File: src/rtl/fp_align_shift.sv
// -----------------------------------------------------------------------------
// fp_align_shift
//
// Exponent alignment stage for a floating-point adder. It accepts an operand
// pair, picks the larger operand and right-shifts the smaller mantissa by the
// exponent difference. The bits shifted out are kept as guard, round and
// sticky for later rounding. The shift is iterative, one bit per cycle. When
// the difference is 0 or at least 27 the result is produced directly.
//
// Optional build macro:
//   FP_ALIGN_FAST_EN - shift two bits per cycle while two or more remain.
//                      This roughly halves the latency. The final mantissa
//                      and guard/round/sticky bits are the same as in the
//                      default 1-bit-per-cycle build.
//
// Ports:
//   clk           rising-edge clock
//   rst_n         asynchronous active-low reset
//   in_valid      operand pair valid (accepted only while idle)
//   in_ready      block is idle and can accept an operand pair
//   man_a/man_b   24-bit mantissas, hidden bit at [23]
//   exp_a/exp_b   8-bit biased exponents
//   out_valid     aligned result valid (held until out_ready)
//   out_ready     downstream accepts the result
//   man_big       mantissa of the larger operand, unshifted
//   man_small_al  smaller mantissa after the alignment shift
//   exp_out       larger (common) exponent
//   grs           {guard, round, sticky} shifted out of man_small_al
//   swap          1 when operand b was chosen as the larger operand
// -----------------------------------------------------------------------------
module fp_align_shift (
    input  logic        clk,
    input  logic        rst_n,
    input  logic        in_valid,
    output logic        in_ready,
    input  logic [23:0] man_a,
    input  logic [23:0] man_b,
    input  logic [7:0]  exp_a,
    input  logic [7:0]  exp_b,
    output logic        out_valid,
    input  logic        out_ready,
    output logic [23:0] man_big,
    output logic [23:0] man_small_al,
    output logic [7:0]  exp_out,
    output logic [2:0]  grs,
    output logic        swap
);

    typedef enum logic [1:0] {
        IDLE  = 2'd0,
        SHIFT = 2'd1,
        DONE  = 2'd2
    } state_t;

    // A difference of 27 or more leaves only sticky information: all 24
    // mantissa bits, plus guard and round, have been shifted out.
    localparam logic [7:0] CLAMP_DIFF = 8'd27;

    state_t      state_reg;
    logic [23:0] man_big_reg;
    logic [23:0] man_small_reg;
    logic [7:0]  exp_reg;
    logic [7:0]  count_reg;
    logic        guard_reg;
    logic        round_reg;
    logic        sticky_reg;
    logic        swap_reg;

    // Operand ordering, evaluated on the raw inputs for use at accept.
    logic        a_larger;
    logic [7:0]  exp_big_in;
    logic [7:0]  exp_small_in;
    logic [23:0] man_big_in;
    logic [23:0] man_small_in;
    logic [7:0]  diff_in;

    always_comb begin
        a_larger     = (exp_a > exp_b) || ((exp_a == exp_b) && (man_a >= man_b));
        exp_big_in   = a_larger ? exp_a : exp_b;
        exp_small_in = a_larger ? exp_b : exp_a;
        man_big_in   = a_larger ? man_a : man_b;
        man_small_in = a_larger ? man_b : man_a;
        // The larger exponent comes first, so this never wraps.
        diff_in      = exp_big_in - exp_small_in;
    end

    always_ff @(posedge clk or negedge rst_n) begin
        if (!rst_n) begin
            state_reg     <= IDLE;
            man_big_reg   <= '0;
            man_small_reg <= '0;
            exp_reg       <= '0;
            count_reg     <= '0;
            guard_reg     <= 1'b0;
            round_reg     <= 1'b0;
            sticky_reg    <= 1'b0;
            swap_reg      <= 1'b0;
        end else begin
            case (state_reg)
                IDLE: begin
                    if (in_valid) begin
                        man_big_reg <= man_big_in;
                        exp_reg     <= exp_big_in;
                        swap_reg    <= ~a_larger;
                        count_reg   <= diff_in;
                        guard_reg   <= 1'b0;
                        round_reg   <= 1'b0;
                        if (diff_in == 8'd0) begin
                            man_small_reg <= man_small_in;
                            sticky_reg    <= 1'b0;
                            state_reg     <= DONE;
                        end else if (diff_in >= CLAMP_DIFF) begin
                            man_small_reg <= '0;
                            sticky_reg    <= |man_small_in;
                            state_reg     <= DONE;
                        end else begin
                            man_small_reg <= man_small_in;
                            sticky_reg    <= 1'b0;
                            state_reg     <= SHIFT;
                        end
                    end
                end

                SHIFT: begin
`ifdef FP_ALIGN_FAST_EN
                    if (count_reg >= 8'd2) begin
                        // Two-bit step. Both bits shifted out become the new
                        // guard and round. The old guard and round both fall
                        // into sticky.
                        man_small_reg <= {2'b00, man_small_reg[23:2]};
                        guard_reg     <= man_small_reg[1];
                        round_reg     <= man_small_reg[0];
                        sticky_reg    <= sticky_reg | guard_reg | round_reg;
                        count_reg     <= count_reg - 8'd2;
                        if (count_reg == 8'd2) begin
                            state_reg <= DONE;
                        end
                    end else begin
                        man_small_reg <= {1'b0, man_small_reg[23:1]};
                        guard_reg     <= man_small_reg[0];
                        round_reg     <= guard_reg;
                        sticky_reg    <= sticky_reg | round_reg;
                        count_reg     <= count_reg - 8'd1;
                        state_reg     <= DONE;
                    end
`else
                    man_small_reg <= {1'b0, man_small_reg[23:1]};
                    guard_reg     <= man_small_reg[0];
                    round_reg     <= guard_reg;
                    sticky_reg    <= sticky_reg | round_reg;
                    count_reg     <= count_reg - 8'd1;
                    // This step consumes the last remaining shift.
                    if (count_reg == 8'd1) begin
                        state_reg <= DONE;
                    end
`endif
                end

                DONE: begin
                    if (out_ready) begin
                        state_reg <= IDLE;
                    end
                end

                default: begin
                    state_reg <= IDLE;
                end
            endcase
        end
    end

    assign in_ready     = (state_reg == IDLE);
    assign out_valid    = (state_reg == DONE);
    assign man_big      = man_big_reg;
    assign man_small_al = man_small_reg;
    assign exp_out      = exp_reg;
    assign grs          = {guard_reg, round_reg, sticky_reg};
    assign swap         = swap_reg;

endmodule
File: config.mk
export PLATFORM = asap7
export DESIGN_NAME = fp_align_shift
export DESIGN_NICKNAME = d
export VERILOG_FILES = /design/src/rtl/fp_align_shift.sv
export SDC_FILE = /design/constraint.sdc
export NUM_CORES = 1
export LEC_CHECK = 0
export ABC_AREA = 0
export BUFFER_PORTS_ARGS = -buffer_cell BUFx3_ASAP7_75t_R
export CORE_ASPECT_RATIO = 1.1
export CORE_MARGIN = 3
export CORE_UTILIZATION = 45
export CORNER = BC
export CTS_BUF_LIST = BUFx4_ASAP7_75t_R BUFx8_ASAP7_75t_R
export DETAILED_ROUTE_END_ITERATION = 8
export GPL_TIMING_DRIVEN = 0
export PLACE_DENSITY = 0.66
export SLEW_MARGIN = 20
export SYNTH_ARGS = -nofsm -noshare
export SYNTH_HDL_FRONTEND = slang
export SYNTH_SLANG_ARGS = --single-unit
File: constraint.sdc
# times in ps, capacitances in fF
create_clock -name clk -period 530 [get_ports clk]
set_clock_uncertainty 10 [all_clocks]
set_input_delay 159 -clock clk [delete_from_list [all_inputs] [get_ports clk]]
set_output_delay 159 -clock clk [all_outputs]
set_load 2 [all_outputs]
* Word level (Yosys, flattened, before mapping)
Cells that the tools add are included.
** Storage, ports and cells
- Register bits after elaboration :: 70
- Output and inout bits :: 62
- Input port bits :: 68
** Cells by class
- $add $sub $neg :: 2
- Eq/ne operators :: 7
- Muxes and demuxes :: 23
- Order comparisons :: 3
- Reduce and logical (&&, ||, !) cells :: 9
- Bitwise gates (word level) :: 2
** Operator list (count)
- 24-bit 2-to-1 mux :: 5
- 24-bit case mux with 2 select lines :: 1
- 24-bit >= comparator :: 1
- 8-bit 2-to-1 mux :: 3
- 24-bit OR reduction :: 1
- 8-bit case mux with 2 select lines :: 1
- 2-bit 2-to-1 mux :: 5
- 8-bit by 1-bit equality test with 1-bit output (second input constant) :: 1
- 8-bit equality test :: 1
- 8-bit by 5-bit >= comparator with 1-bit output (second input constant) :: 1
- 8-bit > comparator :: 1
- 8-bit zero test :: 1
- 8-bit by 1-bit subtractor with 8-bit output (second input constant) :: 1
- 8-bit subtractor :: 1
- 1-bit case mux with 2 select lines :: 3
- 2-bit case mux with 3 select lines :: 1
- 1-bit 2-to-1 mux :: 4
- 2-bit != test (second input constant) :: 2
- 2-bit AND reduction :: 2
- 3-bit AND reduction :: 1
- 2-bit by 1-bit equality test with 1-bit output (second input constant) :: 1
- 2-bit equality test (second input constant) :: 1
- 2-bit zero test :: 1
- 2-bit by 1-bit != test with 1-bit output (second input constant) :: 1
- other kinds (5) :: 5

* Logic depth before layout (Yosys ltp)
Gate-level depths: netlist of the first run.
- Word-level depth :: 10
- Depth in mapped cells :: 15
- Depth with buffers taken out :: 11

* Worst setup path after synthesis of the first run
OpenSTA, ideal clock, no wires.
- Kind :: input -> register
- Start point :: in exp_b[6]
- End point :: reg man_small_reg[15], in the netlist man_small_al[15]
- Data arrival time :: 447.7 ps
- Path buffers :: 3
- Path slack :: 57.7 ps
- Data required time :: 505.4 ps
- Library setup time :: 14.6 ps
- Cell stages on the path :: 14
- Path through :: BUFx2 XOR2x2 OR4x1 OR5x1 AO31x2 AO211x2 OA21x2 BUFx6f OA211x2 OA22x2 XNOR2x2 BUFx6f AND4x1 AO21x2
** On the way
- Word-level cells in the longest chain between the ends :: 10
- Elaborated cells on any way between the ends :: 14
- Those cells by class :: add/sub: 1; order compare: 2; eq/ne: 1; mux: 7; reduce/logical: 3
** RTL lines
- start, declared :: RTL line 39 : input logic [7:0] exp_b,
- branches (longest 7 deep; another with 8-bit > comparator)
- 24-bit 2-to-1 mux (*) :: RTL line 108 : if (diff_in == 8'd0) begin
- 24-bit 2-to-1 mux (*) :: RTL line 101 : if (in_valid) begin
- 24-bit case mux with 2 select lines (*) :: RTL line 99 : case (state_reg)
- end signal, assigned :: RTL line 109 : man_small_reg <= man_small_in;
- end signal, assigned :: RTL line 117 : man_small_reg <= man_small_in;
- end signal, assigned :: RTL line 147 : man_small_reg <= {1'b0, man_small_reg[23:1]};
- end, declared :: RTL line 61 : logic [23:0] man_small_reg;
Mark *: on every way between the ends. The select of a mux whose other input is x is not followed.
A chain may end at the register's enable or synchronous reset.

* Worst setup path after layout of the first run
- Start point :: in exp_a[4]
- End point :: reg man_small_reg[16], in the netlist man_small_al[16]
** On the way
- Word-level cells in the longest chain between the ends :: 10
- Elaborated cells on any way between the ends :: 14
- Those cells by class :: add/sub: 1; order compare: 2; eq/ne: 1; mux: 7; reduce/logical: 3
** RTL lines
- start, declared :: RTL line 38 : input logic [7:0] exp_a,
- branches (longest 7 deep; another with 8-bit > comparator)
- 24-bit 2-to-1 mux (*) :: RTL line 108
- 24-bit 2-to-1 mux (*) :: RTL line 101
- 24-bit case mux with 2 select lines (*) :: RTL line 99
Marks and branches as above.

==> results of run 1 <==
## placed cells by master (no fill, tap or decap), drive strengths merged, types with 7 or more instances in the layout
cell | Yosys | layout
MAJ | 9 | 9
AND2 | 54 | 54
AND4 | 28 | 28
AO21 | 70 | 70
BUF | 49 | 187
XNOR2 | 26 | 26
AND3 | 12 | 12
DFFASRHQN | 70 | 70
OA21 | 26 | 26
OR3 | 20 | 20
AO221 | 7 | 7
INV | 111 | 114
AOI21 | 31 | 31
NAND2 | 66 | 66
OA211 | 62 | 62
TIEHI | 1 | 70
OR4 | 11 | 11
OAI22 | 8 | 8
## area by class of cell
class,instances,area (µm²)
tie cells,70,3.062
multi-input cells,484,52.24
inverters,111,4.855
plain buffers,49,4.097
well taps,106,3.091
clock buffers,13,1.473
flip-flops and latches,70,26.54
fillers,1097,83.59
clock inverters,3,0.2187
repair buffers,125,10.94
## power by group
group	switching (mW)	internal [mW]
clock	0.0745	0.0689
combinational	0.420	0.436
sequential	0.0776	0.354
## cell usage after synthesis, drive strengths merged (7+ instances only)
| master | instances |
|---|---|
| INV | 111 |
| AOI21 | 31 |
| XNOR2 | 26 |
| DFFASRHQN | 70 |
| OR4 | 11 |
| OAI22 | 8 |
| AND4 | 28 |
| AND3 | 12 |
| NAND2 | 66 |
| OA211 | 62 |
| AO221 | 7 |
| AO21 | 70 |
| BUF | 49 |
| OR3 | 20 |
| AND2 | 54 |
| MAJ | 9 |
| OA21 | 26 |
## worst reg2reg max path: stages (launching register included)
cell and delay (ps):
DFFASRHQNx1 60, INVx1 27, OR3x1 30, BUFx2 23, BUFx2 29, BUFx2 37
AOI21x1 18
## routing by layer
metal  vias to the layer above  global-route usage
M1                        2807                   -
M2                        4081              0.1622
M3                         619              0.1440
M4                         106             0.04498
M5                           4             0.03341
M6                           2                   0
M7                           -                   0
## logic make-up after synthesis
group | Yosys count | share of synthesized area
adders and majority gates | 9 | 0.01346
and+or+nand+nor | 206 | 0.2141
xor gates and xnor gates | 32 | 0.05880
other | 1 | 0.0004983
buffers and inverters | 160 | 0.1020
DFF | 70 | 0.3023
AOI/OAI and AO/OA | 237 | 0.3088
## worst paths after layout
kind / startpoint / end / slack, ps
setup / recovery: exp_a[4] / man_small_al[16]$_DFFE_PN0P_ / 72
max in group asynchronous: rst_n / man_big[18]$_DFFE_PN0P_ / 345
setup reg to reg: state_reg[0]$_DFFE_PN0P_ / man_big[6]$_DFFE_PN0P_ / 282
hold / removal: exp_out[6]$_DFFE_PN0P_ / exp_out[6]$_DFFE_PN0P_ / 29
min in group asynchronous: rst_n / man_small_al[10]$_DFFE_PN0P_ / 127
hold reg to reg: exp_out[6]$_DFFE_PN0P_ / exp_out[6]$_DFFE_PN0P_ / 29
## through the flow
stage	worst slack, ps	cell area (µm²)	cells	hold WS [ps]
after global placement	31.57	104.8	1015	28.98
after floorplan	57.71	90.79	784	28.04
after CTS	78.86	106.5	1031	29.50
after global routing	72.24	106.5	1031	29.84
final	71.85	106.5	1031	29.29
after detailed placement	30.17	104.8	1015	29.31
==> summary.txt, run 1 <==
Finish
  – P&R area growth vs syn: 21.35%
  – Nets: between 900 and 1000
  – ANT cells: 0
  – Share of cells above drive strength 1: 0.4270
  – Final Util: 0.5603

STA
  – Slew HR: 0.4660
  – Setup TNS: 0 ps
  – Fmax: around 2.2 GHz
  – Tightest Pin Transition: approximately 170 ps
  – Final Hold Fails: 0
  – Min cycle time layout: roughly 460 ps
  – Final Slew Violations: 0
  – Setup violators final: 0
  – Tcrit/Tclk final: 0.8644
  – RSZ-0062 raised after global routing: no

Die
  – # rows: 53
  – Die Wd: 19.32 µm
  – Core area: 190.1 µm²
  – Die span in y: around 21 µm
  – Initial Utilization: 0.4617
  – DIE AREA: ~400 µm²
  – # IOs: 130

Setup path
  – Crit-path max cell delay: roughly 30 ps
  – CP Cell Sequence: BUFx3 > INVx1 > OR3x1 > AO222x2 > MAJx2 > BUFx3 > AND2x2 > AO21x1 > AO21x1 > NAND3x1 > XNOR2x2 > OA211x2 > BUFx4f > BUFx4f > AO21x2
  – CP arrival: between 400 and 500 ps
  – Worst Path Buf+Inv: 5
  – Critical path depth in cells: 15
  – CP max-delay cell: AO222x2
  – Crit path max fanout: 10
  – Cell family with most CP delay: compound AO/OA/AOI/OAI gates
  – CP endpoint kind: flip-flop
  – Worst Path Required: ~560 ps
  – CP Launch Type: input port
  – Worst reg2reg path depth: 6
  – Setup CP Type: input port to flip-flop

Routing
  – Avg WL per Cell: 2.597 µm
  – Total Wirelength: roughly 2.7 mm
  – Via-to-Cell Ratio: about 7.4
  – DR vias: 7619
  – Drt first pass iters: 4
  – M3 WL post-DR: 1.193 mm
  – Wl on M2: around 900 µm
  – Starting DRC count in detailed routing: 247
  – Drc violations: 0
  – Post-route ant nets: 0
  – Routed wire length on M4: a little over 400 µm

Logic synthesis
  – Top cell type's share of synthesized area: 0.3023
  – Synth async-reset ratio: 1.000
  – Mapped Cells: slightly above 700
  – Largest area contributor in the netlist: DFFASRHQNx1
  – Top_reg_cell synth: DFFASRHQNx1
  – Largest cells by area after synthesis: DFFASRHQNx1 (30%), OA211x2 (8.2%), NAND2x1 (6.6%)
  – Syn avg cell area: between 0.1 and 0.15 µm²
  – Netlist cell types: 39
  – Seq/Total Area, Yosys: 0.3023
  – #FFs+latches synth: 70
  – Warnings, synthesis: 1
  – Synthesized area: 87.77 µm²

Hold path
  – Hold Path Depth: 1
  – Hold WC Path Type: flip-flop to flip-flop

Clock tree
  – TritonCTS clock tree: built
  – Cts repair resizes: 0
  – Maximum clock insertion buffer count: 2
  – Worst skew pair latency: around 48 ps
  – Clock transition at path regs: between 15 and 20 ps
  – H-tree levels: 3
  – CTS root buffer: BUFx4
  – Post-CTS setup repair buffer count: 0
  – CTS Hold Bufs: 0
  – Inserted Clock Buffers: 9
  – Sink Count: 70

Global routing
  – All-Layer GR Usage: 0.07811
  – Largest net degree at the start of global routing: a little over 70
  – First-pass GRT wire length: 3.919 mm
  – Total grt overflow: 0
  – Vias in the first global route: between 6000 and 7000

Pwr
  – Worst vdd ir: 2.775 mV
  – Power Density: between 10000 and 15000 nW/µm²
  – Final Power: 1.431 mW
  – LEAKAGE: 59.98 nW

Placed design
  – Post-DP HPWL: roughly 2.2 mm
  – RePlAce Congestion: around 0.63
  – Port bufs: 125

Job
  – Max-Cap Viols: 0

Run status
  – Run status: finished clean
(Power assumes the default switching activity.)
==> inputs of run 2 (changes only) <==
--- a/config.mk
+++ b/config.mk
@@ -7,6 +7,8 @@
 export LEC_CHECK = 0
 export ABC_AREA = 0
 export BUFFER_PORTS_ARGS = -buffer_cell BUFx3_ASAP7_75t_R
+export CELL_PAD_IN_SITES_DETAIL_PLACEMENT = 1
+export CELL_PAD_IN_SITES_GLOBAL_PLACEMENT = 1
 export CORE_ASPECT_RATIO = 1.1
 export CORE_MARGIN = 3
 export CORE_UTILIZATION = 45
@@ -14,7 +16,7 @@
 export CTS_BUF_LIST = BUFx4_ASAP7_75t_R BUFx8_ASAP7_75t_R
 export DETAILED_ROUTE_END_ITERATION = 8
 export GPL_TIMING_DRIVEN = 0
-export PLACE_DENSITY = 0.66
+export PLACE_DENSITY = 0.82
 export SLEW_MARGIN = 20
 export SYNTH_ARGS = -nofsm -noshare
 export SYNTH_HDL_FRONTEND = slang
==> summary.txt, run 2 (synthesis gave the netlist of run 1 again) <==
Placed design
  – Pre-CTS setup slack: 29.59 ps (-0.5812 ps)
  – Post-DP HPWL: 2.301 mm (+6.5%)
  – RePlAce Congestion: 0.6265 (-0.62%)
  – Port bufs: 125 (unchanged)

Setup path
  – Worst r2r src: state_reg[0]$_DFFE_PN0P_
  – CP endpoint kind: flip-flop
  – Crit path max fanout: 10 (unchanged)
  – Worst Path Required: 564 ps (about the same)
  – CP arrival: 488 ps (-3 ps)
  – Setup CP Type: input port to flip-flop
  – Worst reg2reg path depth: 6 (unchanged)
  – CP Launch Type: input port
  – Beginning of the critical path: exp_a[4]

Global routing
  – First-pass GRT wire length: 4.146 mm (+5.8%)
  – GR Util M2: 0.1724 (+0.01021)
  – M3 usage: 0.1574 (+0.01343)
  – Largest net degree at the start of global routing: 71 (unchanged)
  – Vias in the first global route: 7196 (+4.2%)
  – Total grt overflow: 0 (unchanged)
  – GR M4 Demand/Resource: 0.03867 (-0.006313)
  – Gr busiest metal: M2
  – All-Layer GR Usage: 0.08221 (+0.004100)

Finish
  – ANT cells: 0 (unchanged)
  – Commonest cells after routing, fill and taps aside: BUFx3 (127), INVx1 (111), DFFASRHQNx1 (70), TIEHIx1 (70), NAND2x1 (66)
  – Nets: 988 (unchanged)
  – Most common cell after layout, fill and taps aside: BUFx3
  – P&R area growth vs syn: 21.13%
  – Filler Cells Inserted: 1463 (+33%)
  – Share of cells above drive strength 1: 0.4270 (unchanged)

Job
  – Max-Cap Viols: 0 (unchanged)

Pwr
  – Power Density: 13410 nW/µm² (-0.17%)
  – Worst vdd ir: 3.059 mV (+10%)
  – LEAKAGE: 59.80 nW (-0.30%)

Clock tree
  – Post-CTS setup repair buffer count: 0 (unchanged)
  – CTS Hold Bufs: 0 (unchanged)
  – Maximum clock insertion buffer count: 2 (unchanged)
  – CTS root buffer: BUFx4
  – Cts repair resizes: 0 (unchanged)
  – H-tree levels: 3 (unchanged)
  – Sink Count: 70 (unchanged)
  – Worst skew pair latency: 48 ps (about the same)
  – Inserted Clock Buffers: 9 (unchanged)
  – Clock transition at path regs: 20 ps (about the same)
  – TritonCTS clock tree: built

Routing
  – Post-route ant nets: 0 (unchanged)
  – Drc violations: 0 (unchanged)
  – Drt first pass iters: 4 (unchanged)
  – Avg WL per Cell: 2.723 µm (+4.9%)
  – Via-to-Cell Ratio: 7.526 (+1.8%)
  – Total Wirelength: 2.807 mm (+4.9%)
  – Starting DRC count in detailed routing: 148 (-40%)
  – DR vias: 7759 (+1.8%)

STA
  – Final Slew Violations: 0 (unchanged)
  – Min cycle time layout: 454.3 ps (-3.820 ps)
  – Setup slack after layout: 75.67 ps (+3.820 ps)
  – WHS: 29.11 ps (-0.1818 ps)
  – Fmax: 2.201 GHz (+0.84%)
  – Slew HR: 0.4014 (-0.06464)
  – Setup violators final: 0 (unchanged)
  – Tightest Pin Transition: 191.6 ps (+20.68 ps)
  – Tcrit/Tclk final: 0.8572 (-0.007207)
  – RSZ-0062 raised after global routing: no
  – Setup TNS: 0 ps (unchanged)
  – Final Hold Fails: 0 (unchanged)

Die
  – Die span in y: 20.65 µm (unchanged)
  – DIE AREA: 398.8 µm² (unchanged)
  – Core area: 190.1 µm² (unchanged)
  – # IOs: 130 (unchanged)
  – Initial Utilization: 0.4617 (unchanged)
  – Die Wd: 19.32 µm (unchanged)
  – # rows: 53 (unchanged)

Hold path
  – Startpoint of the worst hold path: exp_out[4]$_DFFE_PN0P_
  – Hold Path Depth: 1 (unchanged)
  – Hold WC Path Type: flip-flop to flip-flop

Run status
  – Run status: finished clean
==> run 2: cell types whose count changed in the layout (fill, tap and decap cells not counted) <==
cell,delta
BUFx4,-2
BUFx8,-2
INVx2,+1
INVx5,+3
==> run 2: power by group <==
group	internal (mW)	switching (mW)
logic	0.436	0.425
clock network	0.0485	0.0832
registers	0.354	0.0792
total	0.838	0.588
==> run 2: cell type report <==
cell class | instances | area, µm² | area share
buffer | 49 | 4.097 | 0.03854
clock buffer | 9 | 0.9185 | 0.008640
clock inverter | 7 | 0.5832 | 0.005485
inverter | 111 | 4.855 | 0.04567
multi-input combinational | 484 | 52.24 | 0.4914
sequential | 70 | 26.54 | 0.2496
tap | 106 | 3.091 | 0.02907
tie | 70 | 3.062 | 0.02880
timing repair buffer | 125 | 10.94 | 0.1029
==> run 2: worst paths after layout <==
path	slack, ps	end
min	29	exp_out[4]$_DFFE_PN0P_
max in group asynchronous	342	exp_out[3]$_DFFE_PN0P_
min reg2reg	29	exp_out[4]$_DFFE_PN0P_
max reg2reg	282	man_big[10]$_DFFE_PN0P_
max	76	man_small_al[15]$_DFFE_PN0P_
min in group asynchronous	115	man_small_al[10]$_DFFE_PN0P_
==> run 2: through the flow <==
| stage | total power [mW] | utilization | cell area, µm² | instances |
|---|---|---|---|---|
| finish | 1.426 | 0.5593 | 106.3 | 1031 |
| global placement | 1.291 | 0.5514 | 104.8 | 1015 |
| CTS | 1.435 | 0.5593 | 106.3 | 1031 |
| floorplan | 1.044 | - | 90.79 | 784 |
| detailed placement | 1.305 | 0.5514 | 104.8 | 1015 |
| global route | 1.482 | 0.5593 | 106.3 | 1031 |
==> run 2: critical path, cell delays in order <==
cell     delay [ps]
BUFx3            14
INVx1            14
OR3x1            26
AO222x2          30
MAJx2            25
BUFx3            22
AND2x2           19
AO21x1           24
AO21x1           21
NAND3x1          16
XNOR2x2          28
OA211x2          26
BUFx4f           18
BUFx4f           20
AO21x2           20
==> run 2: per-layer routing <==
layer  wire (µm)  up-vias
M6             0        0
M5           169        0
M2           969     4293
M1             -     2806
M7             0        -
M4           378      109
M3          1290      551
==> inputs of run 3 (changes only) <==
--- a/config.mk
+++ b/config.mk
@@ -7,16 +7,14 @@
 export LEC_CHECK = 0
 export ABC_AREA = 0
 export BUFFER_PORTS_ARGS = -buffer_cell BUFx3_ASAP7_75t_R
-export CELL_PAD_IN_SITES_DETAIL_PLACEMENT = 1
-export CELL_PAD_IN_SITES_GLOBAL_PLACEMENT = 1
 export CORE_ASPECT_RATIO = 1.1
 export CORE_MARGIN = 3
-export CORE_UTILIZATION = 45
+export CORE_UTILIZATION = 30
 export CORNER = BC
 export CTS_BUF_LIST = BUFx4_ASAP7_75t_R BUFx8_ASAP7_75t_R
 export DETAILED_ROUTE_END_ITERATION = 8
 export GPL_TIMING_DRIVEN = 0
-export PLACE_DENSITY = 0.82
+export PLACE_DENSITY = 0.48
 export SLEW_MARGIN = 20
 export SYNTH_ARGS = -nofsm -noshare
 export SYNTH_HDL_FRONTEND = slang
==> summary.txt, run 3 (synthesis gave the netlist of run 1 again) <==
Job
  – Max-Cap Viols: 0 (unchanged)

Finish
  – ANT cells: 0 (unchanged)
  – Filler Cells Inserted: 1543 (+5.5%)
  – Commonest cells after routing, fill and taps aside: BUFx3 (127), INVx1 (111), DFFASRHQNx1 (70), TIEHIx1 (70), NAND2x1 (66)
  – P&R area growth vs syn: 22.08%
  – Nets: 988 (unchanged)
  – Share of cells above drive strength 1: 0.4270 (unchanged)
  – Post-route cell area: 107.1 µm² (+0.78%)
  – Most common cell after layout, fill and taps aside: BUFx3

Global routing
  – First-pass GRT wire length: 4.186 mm (+0.96%)
  – Total grt overflow: 0 (unchanged)
  – Largest net degree at the start of global routing: 71 (unchanged)
  – Vias in the first global route: 6657 (-7.5%)
  – All-Layer GR Usage: 0.06364 (-0.01857)

STA
  – WHS: 29.31 ps (+0.2003 ps)
  – Setup violators final: 0 (unchanged)
  – Setup TNS: 0 ps (unchanged)
  – Min cycle time layout: 452.2 ps (-2.147 ps)
  – Fmax: 2.211 GHz (+0.48%)
  – Tightest Pin Transition: 183.4 ps (-8.190 ps)
  – RSZ-0062 raised after global routing: no
  – Tcrit/Tclk final: 0.8532 (-0.004051)
  – Final Slew Violations: 0 (unchanged)
  – Final Hold Fails: 0 (unchanged)
  – Slew HR: 0.4269 (+0.02559)

Routing
  – Wl on M2: 1.165 mm (+20%)
  – Drt first pass iters: 4 (unchanged)
  – M3 WL post-DR: 1.253 mm (-2.9%)
  – Total Wirelength: 2.915 mm (+3.8%)
  – DR vias: 7471 (-3.7%)
  – Drc violations: 0 (unchanged)
  – Routed wire length on M4: 298 µm (-21%)
  – Starting DRC count in detailed routing: 153 (+3.4%)
  – Post-route ant nets: 0 (unchanged)
  – Via-to-Cell Ratio: 7.082 (-5.9%)
  – Avg WL per Cell: 2.763 µm (+1.5%)

Clock tree
  – Clock transition at path regs: 20 ps (about the same)
  – Inserted Clock Buffers: 9 (unchanged)
  – Cts repair resizes: 0 (unchanged)
  – Post-CTS setup repair buffer count: 0 (unchanged)
  – H-tree levels: 3 (unchanged)
  – Worst skew pair latency: 50 ps (+2 ps)
  – CTS root buffer: BUFx4
  – CTS Hold Bufs: 0 (unchanged)
  – Sink Count: 70 (unchanged)
  – Maximum clock insertion buffer count: 2 (unchanged)
  – TritonCTS clock tree: built

Die
  – Core area: 285.3 µm² (+50%)
  – Die span in y: 23.94 µm (+16%)
  – Initial Utilization: 0.3077 (-0.1540)
  – # IOs: 130 (unchanged)
  – # rows: 65 (+23%)
  – Die Wd: 22.31 µm (+15%)
  – DIE AREA: 534.0 µm² (+34%)

Placed design
  – RePlAce Congestion: 0.5769 (-7.9%)
  – Port bufs: 125 (unchanged)
  – Post-DP HPWL: 2.350 mm (+2.1%)
  – Area after DPL: 105.5 µm² (+0.67%)

Pwr
  – Power Density: 13370 nW/µm² (-0.31%)
  – LEAKAGE: 59.93 nW (+0.23%)
  – Worst vdd ir: 4.195 mV (+37%)
  – Final Power: 1.433 mW (+0.46%)

Setup path
  – R2r setup slk: 277 ps (-5 ps)
  – Crit path max fanout: 10 (unchanged)
  – CP Launch Type: input port
  – Worst Path Required: 555 ps (-9 ps)
  – CP arrival: 477 ps (-11 ps)
  – CP max-delay cell: XNOR2x2
  – CP endpoint kind: flip-flop
  – CP Cell Sequence: BUFx3 > XNOR2x2 > OA211x2 > AO22x1 > AO221x1 > AO211x2 > OA21x2 > BUFx6f > OA211x2 > OA22x2 > XNOR2x2 > BUFx6f > AND4x1 > AO21x1
  – Worst r2r src: state_reg[0]$_DFFE_PN0P_
  – Cell family with most CP delay: compound AO/OA/AOI/OAI gates
  – Worst reg2reg path depth: 6 (unchanged)
  – Crit-path max cell delay: 32 ps (+2 ps)
  – Setup CP Type: input port to flip-flop
  – Worst Path Buf+Inv: 3 (-2)
  – FF-to-FF End: man_big[9]$_DFFE_PN0P_

Hold path
  – Hold WC Path Type: flip-flop to flip-flop
  – Hold Path Depth: 1 (unchanged)
  – WHS Endpoint: exp_out[2]$_DFFE_PN0P_
  – Startpoint of the worst hold path: exp_out[2]$_DFFE_PN0P_

Run status
  – Run status: finished clean
-- run 3: how the worst max path moves through the flow --
| stage | start | to | slack [ps] | cells after the start |
|---|---|---|---|---|
| floorplan | exp_b[6] | man_small_al[15]$_DFFE_PN0P_ | 58 | 14 |
| global placement | exp_a[4] | man_small_al[15]$_DFFE_PN0P_ | 29 | 15 |
| detailed placement | exp_a[4] | man_small_al[16]$_DFFE_PN0P_ | 29 | 15 |
| CTS | exp_a[4] | man_small_al[16]$_DFFE_PN0P_ | 83 | 15 |
| global route | exp_a[4] | man_small_al[16]$_DFFE_PN0P_ | 74 | 15 |
| finish | man_a[14] | man_small_al[9]$_DFFE_PN0P_ | 78 | 14 |
-- run 3: power breakdown --
| group | total, mW | internal (mW) | switching (mW) |
|---|---|---|---|
| clock | 0.143 | 0.0565 | 0.0864 |
| sequential | 0.430 | 0.353 | 0.0765 |
| combinational | 0.860 | 0.436 | 0.424 |
-- run 3: area by class of cell --
cell class	count	area, µm²	area share
multi-input combinational	484	52.24	0.4876
buffer	49	4.097	0.03824
sequential	70	26.54	0.2477
timing repair buffer	125	10.94	0.1021
clock inverter	6	0.5395	0.005035
tie	70	3.062	0.02858
inverter	111	4.855	0.04531
tap	130	3.791	0.03538
clock buffer	10	1.094	0.01021
-- run 3: per-stage QoR --
step,instances,worst slack [ps],utilization
floorplan,784,57.71,-
global placement,1039,28.50,0.3699
detailed placement,1039,28.63,0.3699
CTS,1055,82.58,0.3756
global route,1055,74.49,0.3756
finish,1055,77.82,0.3756
-- run 3: layer usage --
metal | track usage | vias up | share of wire
M2 | 0.1371 | 4209 | 0.40
M5 | 0.02788 | 0 | 0.068
M6 | 0 | 0 | 0
M4 | 0.03255 | 95 | 0.10
M1 | - | 2806 | -
M3 | 0.1150 | 361 | 0.43
M7 | 0 | - | 0
